--- config.mk ---
export PLATFORM = ihp-sg13g2
export DESIGN_NAME = regfile_writeback_scheduler
export DESIGN_NICKNAME = d
export VERILOG_FILES = /design/src/rtl/regfile_writeback_scheduler.sv
export SDC_FILE = /design/constraint.sdc
export NUM_CORES = 1
export LEC_CHECK = 0
export BUFFER_PORTS_ARGS = -buffer_cell sg13g2_buf_4
export CAP_MARGIN = 15
export CORE_MARGIN = 30
export CORE_UTILIZATION = 48
export DETAILED_ROUTE_END_ITERATION = 8
export HOLD_SLACK_MARGIN = 0.1
export MAX_ROUTING_LAYER = Metal4
export PLACE_DENSITY = 0.79
export REMOVE_ABC_BUFFERS = 1
export SLEW_MARGIN = 5
export SYNTH_ARGS = -nofsm -noshare
export SYNTH_HDL_FRONTEND = slang
export SYNTH_SLANG_ARGS = --single-unit
--- constraint.sdc ---
create_clock -name clk -period 1.3 [get_ports clk]
set_input_delay 0.065 -clock clk [delete_from_list [all_inputs] [get_ports clk]]
set_output_delay 0.065 -clock clk [all_outputs]
set_load 0.005 [all_outputs]
--- src/rtl/regfile_writeback_scheduler.sv ---
// Register-file write-port scheduler: round-robin writeback arbitration, a
// registered write pipeline and a busy-bit scoreboard that stalls RAW/WAW issue.
module regfile_writeback_scheduler #(
    parameter int unsigned REG_WIDTH       = 32,
    parameter int unsigned NUM_REGS        = 32,
    parameter int unsigned ADDR_WIDTH      = $clog2(NUM_REGS),
    parameter int unsigned NUM_WB          = 2,
    parameter int unsigned REG_ZERO_GROUND = 0
) (
    input  logic                           clk,
    input  logic                           rst,
    input  logic                           issue_valid,
    input  logic                           issue_rd_we,
    input  logic [ADDR_WIDTH-1:0]          issue_rd,
    input  logic [ADDR_WIDTH-1:0]          issue_rs0,
    input  logic [ADDR_WIDTH-1:0]          issue_rs1,
    output logic                           issue_stall,
    input  logic [NUM_WB-1:0]              wb_valid,
    output logic [NUM_WB-1:0]              wb_ready,
    input  logic [NUM_WB*ADDR_WIDTH-1:0]   wb_addr,
    input  logic [NUM_WB*REG_WIDTH-1:0]    wb_data,
    output logic                           rf_write_enable,
    output logic [ADDR_WIDTH-1:0]          rf_write_addr,
    output logic [REG_WIDTH-1:0]           rf_write_data,
    output logic [NUM_REGS-1:0]            busy_vector,
    output logic                           wb_orphan_err
);

    localparam int unsigned PTR_W = (NUM_WB > 1) ? $clog2(NUM_WB) : 1;
    localparam logic        GND   = (REG_ZERO_GROUND != 0);

    logic [NUM_REGS-1:0]   busy_q, busy_d, busy_eff;
    logic [PTR_W-1:0]      ptr_q, ptr_d;
    logic                  we_q, we_d;
    logic [ADDR_WIDTH-1:0] addr_q, addr_d;
    logic [REG_WIDTH-1:0]  data_q, data_d;
    logic                  orph_q, orph_d;

    logic [NUM_WB-1:0]     gnt;
    logic                  found;
    logic                  xfer;
    logic [ADDR_WIDTH-1:0] sel_addr;
    logic [REG_WIDTH-1:0]  sel_data;
    logic                  issue_accept;
    logic                  sel_is_zero;

    // Grounded register 0 always reads as free
    always_comb begin
        busy_eff = busy_q;
        if (GND) begin
            busy_eff[0] = 1'b0;
        end
    end

    assign issue_stall  = issue_valid &&
                          (busy_eff[issue_rs0] || busy_eff[issue_rs1] ||
                           (issue_rd_we && busy_eff[issue_rd]));
    assign issue_accept = issue_valid && !issue_stall;

    // Round-robin search starting at the pointer, ascending with wrap-around
    always_comb begin
        gnt   = '0;
        found = 1'b0;
        ptr_d = ptr_q;
        for (int unsigned k = 0; k < NUM_WB; k++) begin
            for (int unsigned i = 0; i < NUM_WB; i++) begin
                if (!found && wb_valid[i] && (i == ((32'(ptr_q) + k) % NUM_WB))) begin
                    found  = 1'b1;
                    gnt[i] = 1'b1;
                    ptr_d  = PTR_W'((i + 1) % NUM_WB);
                end
            end
        end
    end

    assign wb_ready = gnt;
    assign xfer     = |gnt;

    always_comb begin
        sel_addr = '0;
        sel_data = '0;
        for (int unsigned i = 0; i < NUM_WB; i++) begin
            if (gnt[i]) begin
                sel_addr = wb_addr[i*ADDR_WIDTH +: ADDR_WIDTH];
                sel_data = wb_data[i*REG_WIDTH +: REG_WIDTH];
            end
        end
    end

    assign sel_is_zero = GND && (sel_addr == '0);

    // Scoreboard and write-pipeline next state; a same-edge set beats the clear
    always_comb begin
        we_d   = xfer && !sel_is_zero;
        addr_d = xfer ? sel_addr : addr_q;
        data_d = xfer ? sel_data : data_q;
        orph_d = orph_q || (xfer && !sel_is_zero && !busy_eff[sel_addr]);
        busy_d = busy_q;
        if (we_q) begin
            busy_d[addr_q] = 1'b0;
        end
        if (issue_accept && issue_rd_we && !(GND && (issue_rd == '0))) begin
            busy_d[issue_rd] = 1'b1;
        end
        if (GND) begin
            busy_d[0] = 1'b0;
        end
    end

    always_ff @(posedge clk) begin
        if (rst) begin
            busy_q <= '0;
            ptr_q  <= '0;
            we_q   <= 1'b0;
            addr_q <= '0;
            data_q <= '0;
            orph_q <= 1'b0;
        end else begin
            busy_q <= busy_d;
            ptr_q  <= ptr_d;
            we_q   <= we_d;
            addr_q <= addr_d;
            data_q <= data_d;
            orph_q <= orph_d;
        end
    end

    assign rf_write_enable = we_q;
    assign rf_write_addr   = addr_q;
    assign rf_write_data   = data_q;
    assign busy_vector     = busy_q;
    assign wb_orphan_err   = orph_q;

endmodule

==> impl_metrics.toml, run 1 <==
[synth]
synth_largest_type_area_fraction_pct = 40.6
synth.lib_cells_used.distinct = 35
post_synthesis_mux_area_share_pct = 16.7
synth_compound_gate_area_share_pct = 14.4
yosys_most_used_dff = "sg13g2_dfrbpq_1"
synth_comb_area_leader = "simple AND/OR/NAND/NOR gates"
synthXorXnorAreaFrac_pct = 0
synth-simple-area-share_pct = 20.7
syn-cell-area_um2 = 8690
synth-warning-count = 1
yosys.cell_count.top_type = "sg13g2_o21ai_1"
synthCells = 519
synth_top_area_cell = "sg13g2_dfrbpq_1"
mean_instance_size_in_the_synthesized_netlist_um2 = 16.7
synth_seq_area_share_pct = 40.6
synth.ff_latch_count = 72
post_synth_main_area_contributors = "sg13g2_dfrbpq_1 41%, sg13g2_o21ai_1 12%, sg13g2_mux4_1 11%"
synth.cells.most_frequent = "115 x sg13g2_o21ai_1, 72 x sg13g2_dfrbpq_1, 63 x sg13g2_nor2_1"

[timing]
report.final.setup_viol = 34
slew_headroom_pct = 87.7
hold_violations = 0
worst_slack_ns = -0.291
pins_over_their_fanout_limit = 1
tightestPinTransition_ns = 0.308
max_freq_mhz = 629
final.min_clock_period_ns = 1.59
final_report_max_slew_violation_count = 0
timing.final.crit_share_pct = 122
worst_hold_slack_ns = 0.122
skew_ns = 0.00532
rsz_0062_raised_after_global_routing = "yes"

[route]
vias = 5785
via_per_inst = 6.27
postRouteAntennaNets = 0
drt-initial-drc-count = 529
postRouteWirelength_mm = 31.5
metal4RoutedLength_mm = 2.58
routed_wire_length_on_metal3_mm = 12.1
post_drt_wl_per_cell_um = 34.1
metal2_length_mm = 16.7
drcViolationCount = 0
detailedRoute.firstPassIterationCount = 5

[flow_run]
drv.max_cap_violation_count = 0

[final_layout]
fin_area_um2 = 13800
drive_gt1_share_pct = 25.9
fin_util_pct = 77.7
layout.nets = 1012
layout.cells.non_filler = 923
area_growth_syn_to_layout_pct = 58.5
final.fill_count = 650
diodes = 0

[run_status]
failed_checks = "max-fanout violations, negative setup slack"
run_status = "finished, violations left"

[worst_setup_path]
timing_worst_setup_path_type = "reg -> out"
arrival_ns = 1.53
crit_fanout = 4
critPathLaunchType = "flop"
endpoint_kind = "primary output"
required_time_at_the_endpoint_of_the_critical_path_ns = 1.24

[global_route]
first_global_vias = 5645
globalRouteTotalUtil_pct = 14.9
grt_max_degree = 17
overflow = 0
grt_pass1_wl_mm = 45.9
antenna_found_initial = 0

[pwr]
max-vdd-ir-drop_v = 0.0106
power.total_uw = 5810
power.static_leakage_uw = 0.393
p_per_area_nw_per_um2 = 422

[die]
dieArea_um2 = 37800
dieHeight_um = 195
fp.dieW_um = 195
floorplan.core_area_um2 = 17700
initial_core_util_pct = 49.0
n_tap_cell = 0
floorplan.rows = 35
design.portCount = 169

[cts]
tritoncts_clock_tree = "built"
clock_sink_count = 72
htree_levels = 4
cts_inserted_buffers = 17
clkSlewWorstSetupHoldPaths_ns = 0.03
cts.path.max_buffers = 2
clkLatencyLatePin_ns = 0.34
clock_root_buffer = "sg13g2_buf_4"

[placed_design]
hpwl_mm = 22.7
placed_cell_area_um2 = 12000
final_wtd_congestion = 0.738
place.detailed.instances = 812
place.port_buffers = 168

[min_path]
hp-class = "in -> reg"
## placed cells by master, fill, tap and decap left out, types with 3 or more instances in the layout
master / instances
sg13g2_nand4_1: 5
sg13g2_dlygate4sd3_1: 73
sg13g2_mux4_1: 25
sg13g2_a22oi_1: 10
sg13g2_dfrbpq_2: 13
sg13g2_buf_4: 174
sg13g2_dfrbpq_1: 59
sg13g2_mux2_2: 3
sg13g2_nand2_1: 18
sg13g2_nor2_1: 63
sg13g2_nand2_2: 4
sg13g2_mux2_1: 24
sg13g2_buf_1: 93
sg13g2_nor2b_2: 3
sg13g2_and2_1: 8
sg13g2_nand3_1: 4
sg13g2_o21ai_1: 115
sg13g2_a21oi_1: 8
sg13g2_nand2b_1: 7
sg13g2_nand3b_1: 13
sg13g2_buf_2: 7
sg13g2_buf_8: 22
sg13g2_inv_1: 16
sg13g2_nor3_1: 25
sg13g2_nor2b_1: 39
sg13g2_tiehi: 72
## state kept, by name (all words and copies together), names as in the netlist
name / cells
busy_vector: 32
ptr_q: 1
rf_write_addr: 5
rf_write_data: 32
rf_write_enable: 1
wb_orphan_err: 1
## per-stage QoR
stage,setup WS (ns),setup TNS (ns)
finish,-0.291,-7.39
global route,-0.356,-9.57
CTS,-0.241,-4.95
detailed placement,-0.147,-3.42
global placement,-0.0442,-1.15
floorplan,-0.548,-1.63
## report_power, final
| part | total, uW | switching (uW) | internal (uW) |
|---|---|---|---|
| clock | 1580 | 632 | 946 |
| sequential | 3170 | 57.4 | 3120 |
| combinational | 1060 | 429 | 631 |
| total | 5810 | 1120 | 4690 |
## metal layers
layer | part of all wire, % | track usage (%) | vias up
Metal3 | 39 | 14.9 | 387
Metal4 | 8.2 | 0.561 | 0
Metal5 | 0 | - | -
Metal1 | - | - | 2654
Metal2 | 53 | 29.4 | 2744
## path summary, 6_finish.rpt
kind                              endpoint                     startpoint  slack [ns]  depth (start not counted)
max                            issue_stall     busy_vector[31]$_SDFF_PP0_       -0.29                          9
min             busy_vector[27]$_SDFF_PP0_                    issue_rd[4]        0.12                          4
max reg2reg     busy_vector[25]$_SDFF_PP0_     busy_vector[31]$_SDFF_PP0_       -0.25                         10
min reg2reg  rf_write_addr[4]$_SDFFE_PP0P_  rf_write_addr[4]$_SDFFE_PP0P_        0.31                          2
## cells by family after synthesis
logic type	Yosys count
compound gates	135
buf+inv	56
flops	72
mux	52
other cells	1
simple gates	203
## critical path, cell delays in order (launching register included)
cell and delay [ns]:
sg13g2_dfrbpq_1 0.21, sg13g2_mux2_2 0.15, sg13g2_a22oi_1 0.11, sg13g2_o21ai_1 0.08
sg13g2_a221oi_1 0.16, sg13g2_and3_2 0.19, sg13g2_buf_2 0.08, sg13g2_o21ai_1 0.05
sg13g2_and2_1 0.08, sg13g2_buf_4 0.07
## cell type report
cell class                      instances  area, um2  share of cell area [%]
Sequential cell                        72       3550                    25.8
Clock buffer                           17        392                    2.85
Inverter                                9       54.4                   0.395
Clock inverter                          8       43.5                   0.316
Tie cell                               72        523                    3.79
Multi-Input combinational cell        390       4520                    32.8
Timing Repair Buffer                  355       4690                    34.0
## repair_timing
item,CTS,global route
endpoints found under the hold margin,50,1
resized for setup,16,14
pin swaps,13,12
setup endpoints to repair,34,54
setup buffers,4,9
hold buffers,73,1
No activity file was read; power rests on OpenSTA's default activity.
==> run 2: changes to the inputs <==
--- a/config.mk
+++ b/config.mk
@@ -8,11 +8,10 @@
 export BUFFER_PORTS_ARGS = -buffer_cell sg13g2_buf_4
 export CAP_MARGIN = 15
 export CORE_MARGIN = 30
-export CORE_UTILIZATION = 48
+export CORE_UTILIZATION = 30
 export DETAILED_ROUTE_END_ITERATION = 8
 export HOLD_SLACK_MARGIN = 0.1
 export MAX_ROUTING_LAYER = Metal4
-export PLACE_DENSITY = 0.79
 export REMOVE_ABC_BUFFERS = 1
 export SLEW_MARGIN = 5
 export SYNTH_ARGS = -nofsm -noshare
==> run 2 against run 1 <==
The flow still finishes with violations (max-fanout violations, negative setup slack). Design area is 1.8% higher. Die area increased by 40%. Clock skew fell by 0.00050 ns. Power grew 18%. Count of clock-buffer cells in the layout is the same. Critical path type unchanged. Largest power group unchanged. Highest routed layer unchanged.
==> impl_metrics.toml, run 2 (synthesis results as in run 1) <==
[timing]
worst_slack_ns = -0.234
report.final.setup_viol = 34
max_freq_mhz = 652
final.min_clock_period_ns = 1.53
tightestPinTransition_ns = 0.291
slew_headroom_pct = 88.4
rsz_0062_raised_after_global_routing = "yes"
pins_over_their_fanout_limit = 1
timing.final.crit_share_pct = 118
timing.setup.tns_ns = -2.58
hold_violations = 0
skew_ns = 0.00482
final_report_max_slew_violation_count = 0

[cts]
cts.path.max_buffers = 2
cts_inserted_buffers = 17
clock_sink_count = 72
clkLatencyLatePin_ns = 0.29
htree_levels = 4
clock_root_buffer = "sg13g2_buf_8"
clkSlewWorstSetupHoldPaths_ns = 0.03
tritoncts_clock_tree = "built"

[placed_design]
place.port_buffers = 168
dp_worst_setup_slack_ns = -0.129
placed_cell_area_um2 = 12100
hpwl_mm = 23.1
final_wtd_congestion = 0.692

[global_route]
grt_pass1_wl_mm = 42.4
grt_max_degree = 17
globalRouteTotalUtil_pct = 10.2
first_global_vias = 5460
overflow = 0
antenna_found_initial = 0

[die]
initial_core_util_pct = 30.7
dieHeight_um = 230
design.portCount = 169
n_tap_cell = 0
dieArea_um2 = 53000
floorplan.rows = 44
floorplan.core_area_um2 = 28300
fp.dieW_um = 230

[final_layout]
drive_gt1_share_pct = 26.0
fin_util_pct = 49.6
layout.cells.most_common = "sg13g2_buf_4"
fin_area_um2 = 14000
diodes = 0
final.fill_count = 1609
area_growth_syn_to_layout_pct = 61.4
layout.nets = 1015
final_cell_mix = "172 x sg13g2_buf_4, 115 x sg13g2_o21ai_1, 101 x sg13g2_buf_1"

[route]
drcViolationCount = 0
via_per_inst = 5.69
detailedRoute.firstPassIterationCount = 5
drt-initial-drc-count = 347
postRouteAntennaNets = 0
post_drt_wl_per_cell_um = 31.5
postRouteWirelength_mm = 29.2
vias = 5273

[pwr]
power.static_leakage_uw = 1.01
max-vdd-ir-drop_v = 0.00924
p_per_area_nw_per_um2 = 487

[min_path]
hp-class = "in -> reg"
hold_path_startpoint = "wb_data[15]"

[worst_setup_path]
endpoint_kind = "primary output"
critPathLaunchType = "flop"
crit_fanout = 5
required_time_at_the_endpoint_of_the_critical_path_ns = 1.24
arrival_ns = 1.47
crit_start = "busy_vector[21]$_SDFF_PP0_"
timing_worst_setup_path_type = "reg -> out"
r2r_start = "ptr_q$_SDFFE_PP0P_"

[run_status]
failed_checks = "max-fanout violations, negative setup slack"
run_status = "finished, violations left"

[flow_run]
drv.max_cap_violation_count = 0
-- run 2: timing repair --
item / 4_1_cts / 5_1_grt
gates resized for setup: 21 / 6
endpoints found under the hold margin: 34 / 0
hold buffers: 67 / 0
setup endpoints to repair: 45 / 43
setup buffers: 3 / 3
pin swaps: 12 / 25
-- run 2: worst max-delay path: stages (launching register included) --
cell	delay (ns)
sg13g2_dfrbpq_1	0.22
sg13g2_mux2_1	0.14
sg13g2_a22oi_1	0.10
sg13g2_o21ai_1	0.08
sg13g2_a221oi_1	0.14
sg13g2_and3_2	0.20
sg13g2_buf_1	0.08
sg13g2_o21ai_1	0.06
sg13g2_and2_1	0.08
sg13g2_buf_4	0.07
-- run 2: final cells by class --
| cell class | count | area (um2) | area share (%) |
|---|---|---|---|
| Clock inverter | 8 | 43.5 | 0.311 |
| Inverter | 9 | 54.4 | 0.388 |
| Clock buffer | 17 | 749 | 5.34 |
| Timing Repair Buffer | 358 | 4580 | 32.7 |
| Sequential cell | 72 | 3550 | 25.3 |
| Multi-Input combinational cell | 390 | 4520 | 32.3 |
| Tie cell | 72 | 523 | 3.73 |
-- run 2: final timing paths --
check                                                      end  slack, ns  cells after the start
worst max-delay path                               issue_stall      -0.23                      9
worst min-delay path            rf_write_data[15]$_SDFFE_PP0P_       0.06                      4
worst max register to register        wb_orphan_err$_SDFF_PP0_      -0.10                      8
worst min register to register  rf_write_data[16]$_SDFFE_PP0P_       0.34                      2
-- run 2: routing by layer --
layer   vias to the layer above  global-route usage (%)  wire length (um)
Metal1                     2664                       -                 -
Metal2                     2406                    20.3             16700
Metal3                      203                    10.0             11000
Metal4                        0                   0.344              1500
Metal5                        -                       -                 0
-- run 2: report_power, final --
part / total [uW] / internal, uW / switching [uW]
Clock: 2650 / 1860 / 796
Sequential: 3170 / 3120 / 52.3
Combinational: 1000 / 607 / 397
-- run 2: stage by stage --
stage	power [uW]	instances	hold WS, ns
final	6830	926	0.0566
after global routing	7020	926	0.121
after CTS	6840	925	0.106
after detailed placement	4050	832	0.249
after global placement	4050	832	0.247
after floorplan	3520	543	0.118
